--- src/rtl/snn_pkg.sv ---
// Shared definitions for the SNN memory blocks: default geometry of the
// word memory and the burst reader FSM state encoding.
package snn_pkg;

  localparam int SNN_M  = 320;
  localparam int SNN_N  = 8;
  localparam int SNN_AW = 9;

  localparam int ST_W = 2;

  localparam logic [ST_W-1:0] ST_IDLE   = 2'd0;
  localparam logic [ST_W-1:0] ST_FETCH  = 2'd1;
  localparam logic [ST_W-1:0] ST_SEND   = 2'd2;
  localparam logic [ST_W-1:0] ST_FINISH = 2'd3;

endpackage

--- src/rtl/memory_reader_addr_wrap_inc.sv ---
// Address incrementer for an M-word memory: steps to the next word and
// wraps from the top word back to word 0.
module addr_wrap_inc #(
  parameter int AW = 9,
  parameter int M  = 320
) (
  input  logic [AW-1:0] addr,
  output logic [AW-1:0] next_addr
);

  // >= rather than == so a stray out-of-range address also recovers to 0
  always_comb begin
    if (addr >= AW'(M - 1)) begin
      next_addr = '0;
    end else begin
      next_addr = addr + 1'b1;
    end
  end

endmodule

--- src/rtl/memory_reader.sv ---
// Burst reader: walks a wrapping address range of a combinational-read
// memory and streams the words downstream over a valid/ready port.
module memory_reader
  import snn_pkg::*;
#(
  parameter int M  = SNN_M,
  parameter int N  = SNN_N,
  parameter int AW = SNN_AW
) (
  input  logic            clk,
  input  logic            reset_n,
  input  logic            start,
  input  logic [AW-1:0]   start_addr,
  input  logic [AW-1:0]   length,
  output logic [AW-1:0]   mem_addr,
  input  logic [N-1:0]    mem_data,
  output logic [N-1:0]    out_data,
  output logic            out_valid,
  input  logic            out_ready,
  output logic            out_last,
  output logic            busy,
  output logic            done,
  output logic            err,
  output logic [ST_W-1:0] state_dbg
);

  // Handshake: a word transfers on a rising edge where out_valid and
  // out_ready are both high; while out_valid is high and out_ready is low,
  // out_data, out_last and mem_addr hold their values.

  logic [ST_W-1:0] state;
  logic [ST_W-1:0] state_next;
  logic [AW-1:0]   addr_q;
  logic [AW-1:0]   addr_inc;
  logic [AW-1:0]   count_q;
  logic [N-1:0]    data_q;
  logic            err_q;

  logic start_in_range;
  logic start_accept;
  logic start_empty;
  logic start_reject;
  logic last_word;
  logic handshake;

  addr_wrap_inc #(
    .AW (AW),
    .M  (M)
  ) u_addr_wrap_inc (
    .addr      (addr_q),
    .next_addr (addr_inc)
  );

  // Widened by one bit so M == 2**AW still compares correctly
  assign start_in_range = ({1'b0, start_addr} < (AW + 1)'(M));

  assign start_reject = (state == ST_IDLE) && start && !start_in_range;
  assign start_empty  = (state == ST_IDLE) && start && start_in_range && (length == '0);
  assign start_accept = (state == ST_IDLE) && start && start_in_range && (length != '0);

  assign last_word = (count_q == AW'(1));
  assign handshake = (state == ST_SEND) && out_ready;

  always_comb begin
    state_next = state;
    case (state)
      ST_IDLE: begin
        if (start_accept) begin
          state_next = ST_FETCH;
        end else if (start_empty) begin
          state_next = ST_FINISH;
        end
      end
      ST_FETCH: begin
        state_next = ST_SEND;
      end
      ST_SEND: begin
        if (out_ready) begin
          state_next = last_word ? ST_FINISH : ST_FETCH;
        end
      end
      ST_FINISH: begin
        state_next = ST_IDLE;
      end
      default: begin
        state_next = ST_IDLE;
      end
    endcase
  end

  always_ff @(posedge clk or negedge reset_n) begin
    if (!reset_n) begin
      state <= ST_IDLE;
    end else begin
      state <= state_next;
    end
  end

  // Address stays on the final word after the last handshake so mem_addr
  // keeps its last value while idle.
  always_ff @(posedge clk or negedge reset_n) begin
    if (!reset_n) begin
      addr_q  <= '0;
      count_q <= '0;
    end else if (start_accept) begin
      addr_q  <= start_addr;
      count_q <= length;
    end else if (handshake) begin
      count_q <= count_q - 1'b1;
      if (!last_word) begin
        addr_q <= addr_inc;
      end
    end
  end

  always_ff @(posedge clk or negedge reset_n) begin
    if (!reset_n) begin
      data_q <= '0;
    end else if (state == ST_FETCH) begin
      data_q <= mem_data;
    end
  end

  always_ff @(posedge clk or negedge reset_n) begin
    if (!reset_n) begin
      err_q <= 1'b0;
    end else begin
      err_q <= start_reject;
    end
  end

  assign mem_addr  = addr_q;
  assign out_data  = data_q;
  assign out_valid = (state == ST_SEND);
  assign out_last  = (state == ST_SEND) && last_word;
  assign busy      = (state == ST_FETCH) || (state == ST_SEND);
  assign done      = (state == ST_FINISH);
  assign err       = err_q;
  assign state_dbg = state;

endmodule

--- config.mk ---
export PLATFORM = asap7
export DESIGN_NAME = memory_reader
export DESIGN_NICKNAME = d
export VERILOG_FILES = /design/src/rtl/snn_pkg.sv /design/src/rtl/memory_reader_addr_wrap_inc.sv /design/src/rtl/memory_reader.sv
export SDC_FILE = /design/constraint.sdc
export NUM_CORES = 1
export LEC_CHECK = 0
export ABC_AREA = 1
export BUFFER_PORTS_ARGS = -buffer_cell BUFx2_ASAP7_75t_R
export CORE_MARGIN = 0.75
export CORE_UTILIZATION = 59
export CORNER = TC
export DETAILED_ROUTE_END_ITERATION = 10
export GPL_ROUTABILITY_DRIVEN = 0
export PLACE_DENSITY = 0.86
export SYNTH_ARGS = -nofsm -noshare
export SYNTH_HDL_FRONTEND = slang
export SYNTH_SLANG_ARGS = --single-unit
export TNS_END_PERCENT = 10
--- constraint.sdc ---
# times in ps, capacitances in fF
create_clock -name clk -period 511 [get_ports clk]
set_input_delay 51.1 -clock clk [delete_from_list [all_inputs] [get_ports clk]]
set_output_delay 51.1 -clock clk [all_outputs]
set_load 1 [all_outputs]
# Word-level counts from Yosys, hierarchy flattened
# Cells that the tools add are included.
# totals
out_inout_bits	24
rom_bits	0
ff_bits	29
input_bits	30
ram_bits	0
latch_bits	0
n_memories	0
elab_cells	42
# op_classes
n_div	0
mux	11
multipliers	0
magnitude_cmp	2
reduce_logical	15
n_eq_ne	7
n_shift	0
n_addsub	2
bitwise_logic	0
# ops
op	count
two-way mux 9 bit	6
adder 9 x 1 -> 9 bit, second input constant	1
== test 9 x 1 -> 1 bit, second input constant	1
>= comparator 9 bit, second input constant	1
zero test 9 bit	1
< comparator 9 bit, second input constant	1
nonzero test 9 bit	1
subtractor 9 x 1 -> 9 bit, second input constant	1
two-way mux 2 bit	4
case mux 2 bit (4 select lines)	1
logical AND 1 bit	7
== test 2 bit, second input constant	2
AND reduction 2 bit	2
inequality test 3 bit, second input constant	1
== test 2 x 1 -> 1 bit, second input constant	1
zero test 2 bit	1
inequality test 2 x 1 -> 1 bit, second input constant	1
inequality test 2 bit, second input constant	1
nonzero test 2 bit	1
zero test 1 bit	1
logical OR 1 bit	1

# Logic depth before layout (Yosys ltp)
# Gate-level depths: netlist (run 1).
# depth
word_depth	7
mapped_depth	8
mapped_depth_nobuf	8

# Hierarchy
# Synthesis (run 1) repeated with hierarchy kept, for this count alone.
# unflattened
hier_cells	247
area_unflattened_um2	33.344
# by_module_without_submodules
module	area_per_inst_um2	instances	seq_area_each_um2	cells_each
memory_reader	29.845	1	10.993	213
addr_wrap_inc	3.499	1	0.000	34

# Worst setup path before layout (run 1)
# Ideal clock, no wire load.
# synth_timing
kind	register -> register
startpoint	register state[0], in the netlist state_dbg[0]
endpoint	register addr_q[7], in the netlist mem_addr[7]
path_stages_with_launch	8
n_path_buf	0
setup_slack_ps	254.6
period_less_slack_ps	256.4
arrival_time_ps	234.4
setup_ps	21.9
required_time_ps	489.1
cell_sequence	DFFASRHQNx1 NAND2x2 NOR2x2 NAND2x1 AOI21x1 NOR2x2 AOI21x1 NAND2x1
# synth_via
elab_chain_len	6
elab_cells_between_ends	10
cone_classes	2 x eq/ne; 1 x mux; 7 x reduce/logical
# synth_rtl
element	line_no	source
from (decl)	memory_reader.sv:31	logic [ST_W-1:0] state;
from (signal assigned)	memory_reader.sv:95	state <= state_next;
zero test 2 bit	memory_reader.sv:59	assign start_accept = (state == ST_IDLE) && start && start_in_range && (length != '0);
logical AND 1 bit (3 in series)	memory_reader.sv:59	
inequality test 2 bit (no source line) or nonzero test 2 bit (tied branches)	-	
AND reduction 2 bit (no source line)	-	
to (signal assigned)	memory_reader.sv:106	addr_q <= start_addr;
to (signal assigned)	memory_reader.sv:111	addr_q <= addr_inc;
to (decl)	memory_reader.sv:33	logic [AW-1:0] addr_q;
# Several ways; a longest one is shown, not always the timed one.
# A chain may end at the register's enable or synchronous reset.

# Worst setup path in the final report (run 1)
# layout_timing
startpoint	register state[1], in the netlist state_dbg[1]
endpoint	register addr_q[5], in the netlist mem_addr[5]
# Same word-level chain as after synthesis.

==> impl_results.md, run 1 <==
- Outcome: finished clean
- RSZ-0062 raised after global routing: no
- Buffers on Ports: 53
- M2 Wirelength: 198 um
- Critical path class: reg -> reg
- Clock power share: 12.6%
- Number of global-route vias before repair: 2,171
- Setup Skew: 4.28 ps
- Share of layout cells above drive strength 1: 24.8%
- Min Tclk post-route: 373 ps
- WL/cell: 1.42 um
- Post-synth top area cell: DFFASRHQNx1
- Initial Util: 60.3%
- Vias: 2,167
- Post-Place Setup Slack: 145 ps
- Final setup violation count: 0
- Final HPWL DP: 424 um
- Final ANT Viol Nets: 0
- Number of max-slew violations in the final report: 0
- CTS buffer count: 5
- First-pass GRT wire length: 913 um
- CP arrival: 405 ps
- Main synth FF type: DFFASRHQNx1
- # diodes: 0
- P_sw: 189 uW
- Initial drt markers: 35
- Htree depth: 2
- DRC Markers: 0
- Worst Tran Pin Value: 232 ps
- Internal power: 240 uW
- Clk Latency, worst-skew pair: 50 ps
- Pwr per Cell Area: 11,600 mW/mm2
- Dpl cells: 367
- Yosys reg bits: 29
- Yosys warnings: 1
- Rows: 26
- Setup ws final: 138 ps
- Synth cell types: 26
- Gr ovfl total: 0
- Top-area cell type share of the netlist area: 36.7%
- Post-synthesis sequential area ratio: 36.7%
- TNS Setup: 0 ps
- CTS Root Cell: BUFx2
- Clock-pin slew on the worst setup and hold paths: 29 ps
- M4 Usage GRT: 3.32%
- Switching share of power: 44.1%
- Post-Syn Area: 29.9 um2
- Startpoint Class: flip-flop
- Core Region: 49.7 um2
- Period Utilization, post-route: 73.0%
- Critical Path RT: 543 ps
- Tot GR Track Use: 9.40%
- Clk sinks: 29
- DR vias/cell: 5.78
- Hold Buf Count CTS: 0
- Layout area overhead: 23.4%
- Logic gate share of total power: 54.3%
- Syn_area_per_cell: 0.125 um2
- Top Usage Layer GRT: M2
- Hold WC Path Type: in -> reg
- CP Capture Type: flip-flop
- Rel. slew slack: 27.5%
- Final net count: 352
- Final cell count without fillers: 375
- Maximum VDD drop: 2.62 mV
- Die width: 8.62 um
- Post-Synthesis Cells: 240
- # fillers: 271
- WL M4: 49 um
- Clk buf depth: 2
- Routed M3 length: 264 um
- M3 Use GR: 19.4%
- Hold Violations, Final: 0
- Post-CTS sizing: 0
- Die H: 8.62 um
- Seq pwr share: 33.0%
- First-pass detailed-route iteration total: 3
- TritonCTS clock tree: built
- Leak: 0.0235 uW
- Final WL: 533 um
- Top cells by area, synth: DFFASRHQNx1, NAND2x1, NOR2x1, AOI21x1, INVx1
- Die area: 74.4 um2
- Num ports: 54
- Setup bufs post-CTS: 0
- M2 Track Usage GR: 20.2%
- MaxCap Viol Count: 0
- Max FO, Critical Path: 16
- Post-synthesis async set-or-reset flop share: 100%
- Largest net degree at the start of global routing: 30
- Max Fclk: 2.68 GHz
==> cell type report <==
class | count | area, um2 | share of cell area [%]
tap | 52 | 1.52 | 4.10
clock buffer | 8 | 0.919 | 2.49
multi-input combinational | 159 | 16.4 | 44.3
tie | 29 | 1.27 | 3.43
sequential | 29 | 11.0 | 29.8
inverter | 45 | 2.01 | 5.45
timing repair buffer | 53 | 3.86 | 10.5
==> routing by layer <==
metal / vias to the layer above / part of all wire (%)
M1: 874 / -
M2: 1129 / 37
M3: 126 / 50
M4: 38 / 9.2
M5: 0 / 3.9
M6: 0 / 0
M7: - / 0
==> placed cells by master (no fill, tap or decap), types with 6 or more instances in the layout <==
| cell type | instances |
|---|---|
| NAND2x1 | 42 |
| AOI21x1 | 18 |
| NOR2x1 | 32 |
| INVx1 | 43 |
| XOR2x2 | 10 |
| BUFx2 | 58 |
| OAI21x1 | 11 |
| TIEHIx1 | 29 |
| DFFASRHQNx1 | 29 |
| AND3x1 | 15 |
| AO21x1 | 10 |
| NAND3x1 | 6 |
==> metrics by stage <==
step	instance area [um2]	util, %	power (uW)	hold slack [ps]
global placement	36.0	72.5	374	57.6
finish	36.9	74.4	429	17.2
floorplan	31.2	-	332	29.9
global route	36.9	74.4	447	13.3
CTS	36.9	74.4	431	15.2
detailed placement	36.0	72.5	377	58.1
==> power by group through the flow <==
stage / sequential [uW] / clock (uW) / combinational (uW)
after global routing: 144 / 56.9 / 246
after floorplan: 134 / 0 / 198
after global placement: 143 / 0 / 230
final: 142 / 54.3 / 233
after detailed placement: 144 / 0 / 233
after CTS: 142 / 54.8 / 234
==> worst paths after layout <==
| check | from | end | slack (ps) | depth (start not counted) |
|---|---|---|---|---|
| worst max-delay path | state_dbg[1] | mem_addr[5] | 138 | 7 |
| worst min-delay path | length[4] | count_q[4] | 17 | 3 |
| worst max register to register | state_dbg[1] | mem_addr[5] | 138 | 7 |
| worst min register to register | count_q[7] | count_q[7] | 57 | 1 |
| max in group asynchronous | reset_n | mem_addr[6] | 462 | 1 |
| min in group asynchronous | reset_n | mem_addr[8] | 18 | 1 |
==> flip-flops by register name, summed over array words and instances, names as in the netlist <==
signal / cells
mem_addr: 9
out_data: 8
state_dbg: 2
err: 1
count_q: 9
==> synthesized netlist by cell type (2+ instances only) <==
master and n:
AND3x1 15, INVx1 43, AOI21x1 18, BUFx2 4, NAND3x1 6, NOR2x2 2, AO21x1 10, NAND2x1 42
OAI21x1 11, OR3x1 3, DFFASRHQNx1 29, XOR2x2 10, NOR2x1 32, AND2x2 3
==> logic make-up after synthesis <==
family	share of synthesized area, %
and+or+nand+nor	34.1
other	0.146
buffers and inverters	8.47
xor gates and xnor gates	5.36
DFF	36.7
AOI/OAI and AO/OA	15.2
==> worst max-delay path: stages, from the launching register on <==
cell,delay (ps)
DFFASRHQNx1,122
INVx3,20
AND3x1,77
INVx2,34
AOI21x1,32
AND2x4,36
NAND2x1,13
NAND2x1,14
No activity file was read; power rests on OpenSTA's default activity.
==> run 2: changes to the inputs <==
CORE_UTILIZATION = 55   (was 59)
PLACE_DENSITY = 0.81   (was 0.86)
clock period = 350 ps   (was 511 ps; I/O delays follow)
==> run 2 against run 1 <==
Clock-buffer cell count down 1. Sequential power up 41%. Final area up 1.5%. The flow now finishes with violations (hold timing). Final cell count up 2.1%. Critical endpoint is now busy. Via count unchanged. Clock skew up 0.42 ps. Sequential share of layout area down 0.43 points. Non-clock buffer count up 6. First-iteration DRC count down 34%.
==> impl_results.md, run 2 (same netlist as run 1, synthesis figures left out) <==
- Critical Path Sink: busy
- Hold WC Path Type: in -> async
- CTS buffer count: 5 (unchanged)
- Seq pwr share: 31.9% (-1.1 points)
- Reg-to-Reg Start: state_dbg[0]
- Clock power share: 12.3% (-0.3 points)
- MaxCap Viol Count: 0 (unchanged)
- Vias: 2,167 (unchanged)
- Pwr per Cell Area: 16,700 mW/mm2 (+44%)
- DRC Markers: 0 (unchanged)
- Post-CTS sizing: 0 (unchanged)
- First-pass detailed-route iteration total: 4 (+1)
- Critical Path RT: 315 ps (-228 ps)
- Most common cell after layout, fill and taps aside: BUFx2
- Max Fclk: 3.03 GHz
- Number of max-slew violations in the final report: 0 (unchanged)
- Tot GR Track Use: 9.15% (-0.25 points)
- Internal power: 348 uW (+45%)
- RSZ-0062 raised after global routing: no
- Die area: 78.8 um2 (+6.0%)
- Hold Violations, Final: 5 (+5)
- Reg2reg end: mem_addr[1]
- Util after Layout: 70.0% (-4.4 points)
- Failing checks: hold timing
- Rel. slew slack: 59.4% (+32 points)
- Largest net degree at the start of global routing: 30 (unchanged)
- CTS Root Cell: BUFx2
- Max FO, Critical Path: 12 (-4)
- Logic gate share of total power: 55.8% (+1.5 points)
- Final WL: 535 um (+0.38%)
- Share of layout cells above drive strength 1: 26.1% (+1.4 points)
- Top Usage Layer GRT: M2
- Outcome: complete, but fails checks
- Period Utilization, post-route: 94.4%
- Commonest non-fill, non-tap cells in the layout: BUFx2, INVx1, NAND2x1
- Worst Tran Pin Value: 130 ps (-102 ps)
- Clk buf depth: 2 (unchanged)
- CP Capture Type: output pin
- Final setup violation count: 0 (unchanged)
- Gr ovfl total: 0 (unchanged)
- Initial drt markers: 23 (-34%)
- Rows: 27 (+3.8%)
- Maximum VDD drop: 3.68 mV (+40%)
- P_sw: 280 uW (+48%)
- Setup Skew: 4.69 ps (+0.417 ps)
- Buffers on Ports: 53 (unchanged)
- Core Region: 53.5 um2 (+7.8%)
- Critical path origin: state_dbg[0]
- Final ANT Viol Nets: 0 (unchanged)
- CP peak stage delay: 88 ps (-34 ps)
- M2 Track Usage GR: 20.4% (+0.24 points)
- Switching share of power: 44.6% (+0.50 points)
- First-pass GRT wire length: 903 um (-1.1%)
- Critical path class: reg -> out
- Htree depth: 2 (unchanged)
- Initial Util: 55.9% (-4.4 points)
- DR vias/cell: 5.66 (-2.1%)
- Min Tclk post-route: 331 ps
- Crit path max-delay cell type: DFFASRHQNx1
- Die width: 8.88 um (+3.0%)
- Hold Worst Slack: -2.08 ps (-19.3 ps)
- Clk Latency, worst-skew pair: 52 ps (+2 ps)
- Startpoint Class: flip-flop
- Die H: 8.88 um (+3.0%)
- WL/cell: 1.40 um (-1.7%)
- Setup bufs post-CTS: 0 (unchanged)
- Final net count: 358 (+1.7%)
- Final HPWL DP: 416 um (-1.8%)
- CP arrival: 296 ps (-109 ps)
- TNS Setup: 0 ps (unchanged)
- Clk sinks: 29 (unchanged)
- Most used cell, CP: NAND2x1
- Setup ws final: 19.4 ps (-119 ps)
- Worst reg2reg setup slack: 66 ps (-72 ps)
- Post-Place Setup Slack: 70.7 ps (-74.1 ps)
- M4 Usage GRT: 3.44% (+0.12 points)
- # diodes: 0 (unchanged)
- R2R cell count: 7 (unchanged)
- Leak: 0.0242 uW (+3.0%)
- TritonCTS clock tree: built
- Number of global-route vias before repair: 2,145 (-1.2%)
- Layout area overhead: 25.2%
- Critical-path cell list: INVx1 -> NAND2x1 -> NAND2x1 -> BUFx2
- Clock-pin slew on the worst setup and hold paths: 32 ps (+3 ps)
- M3 Use GR: 17.7% (-1.7 points)
- Num ports: 54 (unchanged)
## run 2: power by group through the flow
stage | sequential (uW) | combinational [uW] | clock, uW
final | 200 | 350 | 77.4
after detailed placement | 203 | 351 | 0
after CTS | 200 | 352 | 78.5
after floorplan | 196 | 289 | 0
after global placement | 203 | 347 | 0
after global routing | 204 | 371 | 81.9
## run 2: timing repair
action / 4_1_cts / 5_1_grt
hold endpoints to repair: 3 / 0
hold buffers: 3 / 0
endpoints found under the setup margin: 0 / 0
## run 2: how the worst min path moves through the flow
stage               start          end  slack, ps  cells past startpoint
2_1_floorplan     reset_n   count_q[0]         14                      0
3_5_place_dp   count_q[7]   count_q[7]         58                      1
6_report          reset_n  out_data[4]         -2                      1
5_1_grt           reset_n  out_data[1]        0.2                      1
3_3_place_gp   count_q[7]   count_q[7]         59                      1
4_1_cts           reset_n  out_data[4]        0.5                      1
## run 2: layer usage
layer | wire length, um | up-vias
M7 | 0 | -
M6 | 0 | 0
M5 | 29 | 0
M4 | 52 | 39
M3 | 255 | 130
M2 | 197 | 1112
M1 | - | 886
## run 2: metrics by stage
step / power, uW / area (um2) / instances
after floorplan: 484 / 31.2 / 268
after global placement: 550 / 36.4 / 372
after detailed placement: 554 / 36.4 / 372
after CTS: 631 / 37.5 / 383
after global routing: 656 / 37.5 / 383
final: 628 / 37.5 / 383
## run 2: layout make-up
cell class	count	area, um2
clock buffers	7	0.773
clock inverters	1	0.0875
fillers	319	16.1
inverters	45	2.01
multi-input cells	159	16.4
flip-flops and latches	29	11.0
well taps	54	1.57
tie cells	29	1.27
repair buffers	59	4.40
## run 2: critical path, delay by kind of cell (launching register included)
family | cells | cell delay (ps)
flip-flops | 1 | 88
buffers and inverters | 2 | 81
AND/OR/NAND/NOR | 2 | 73
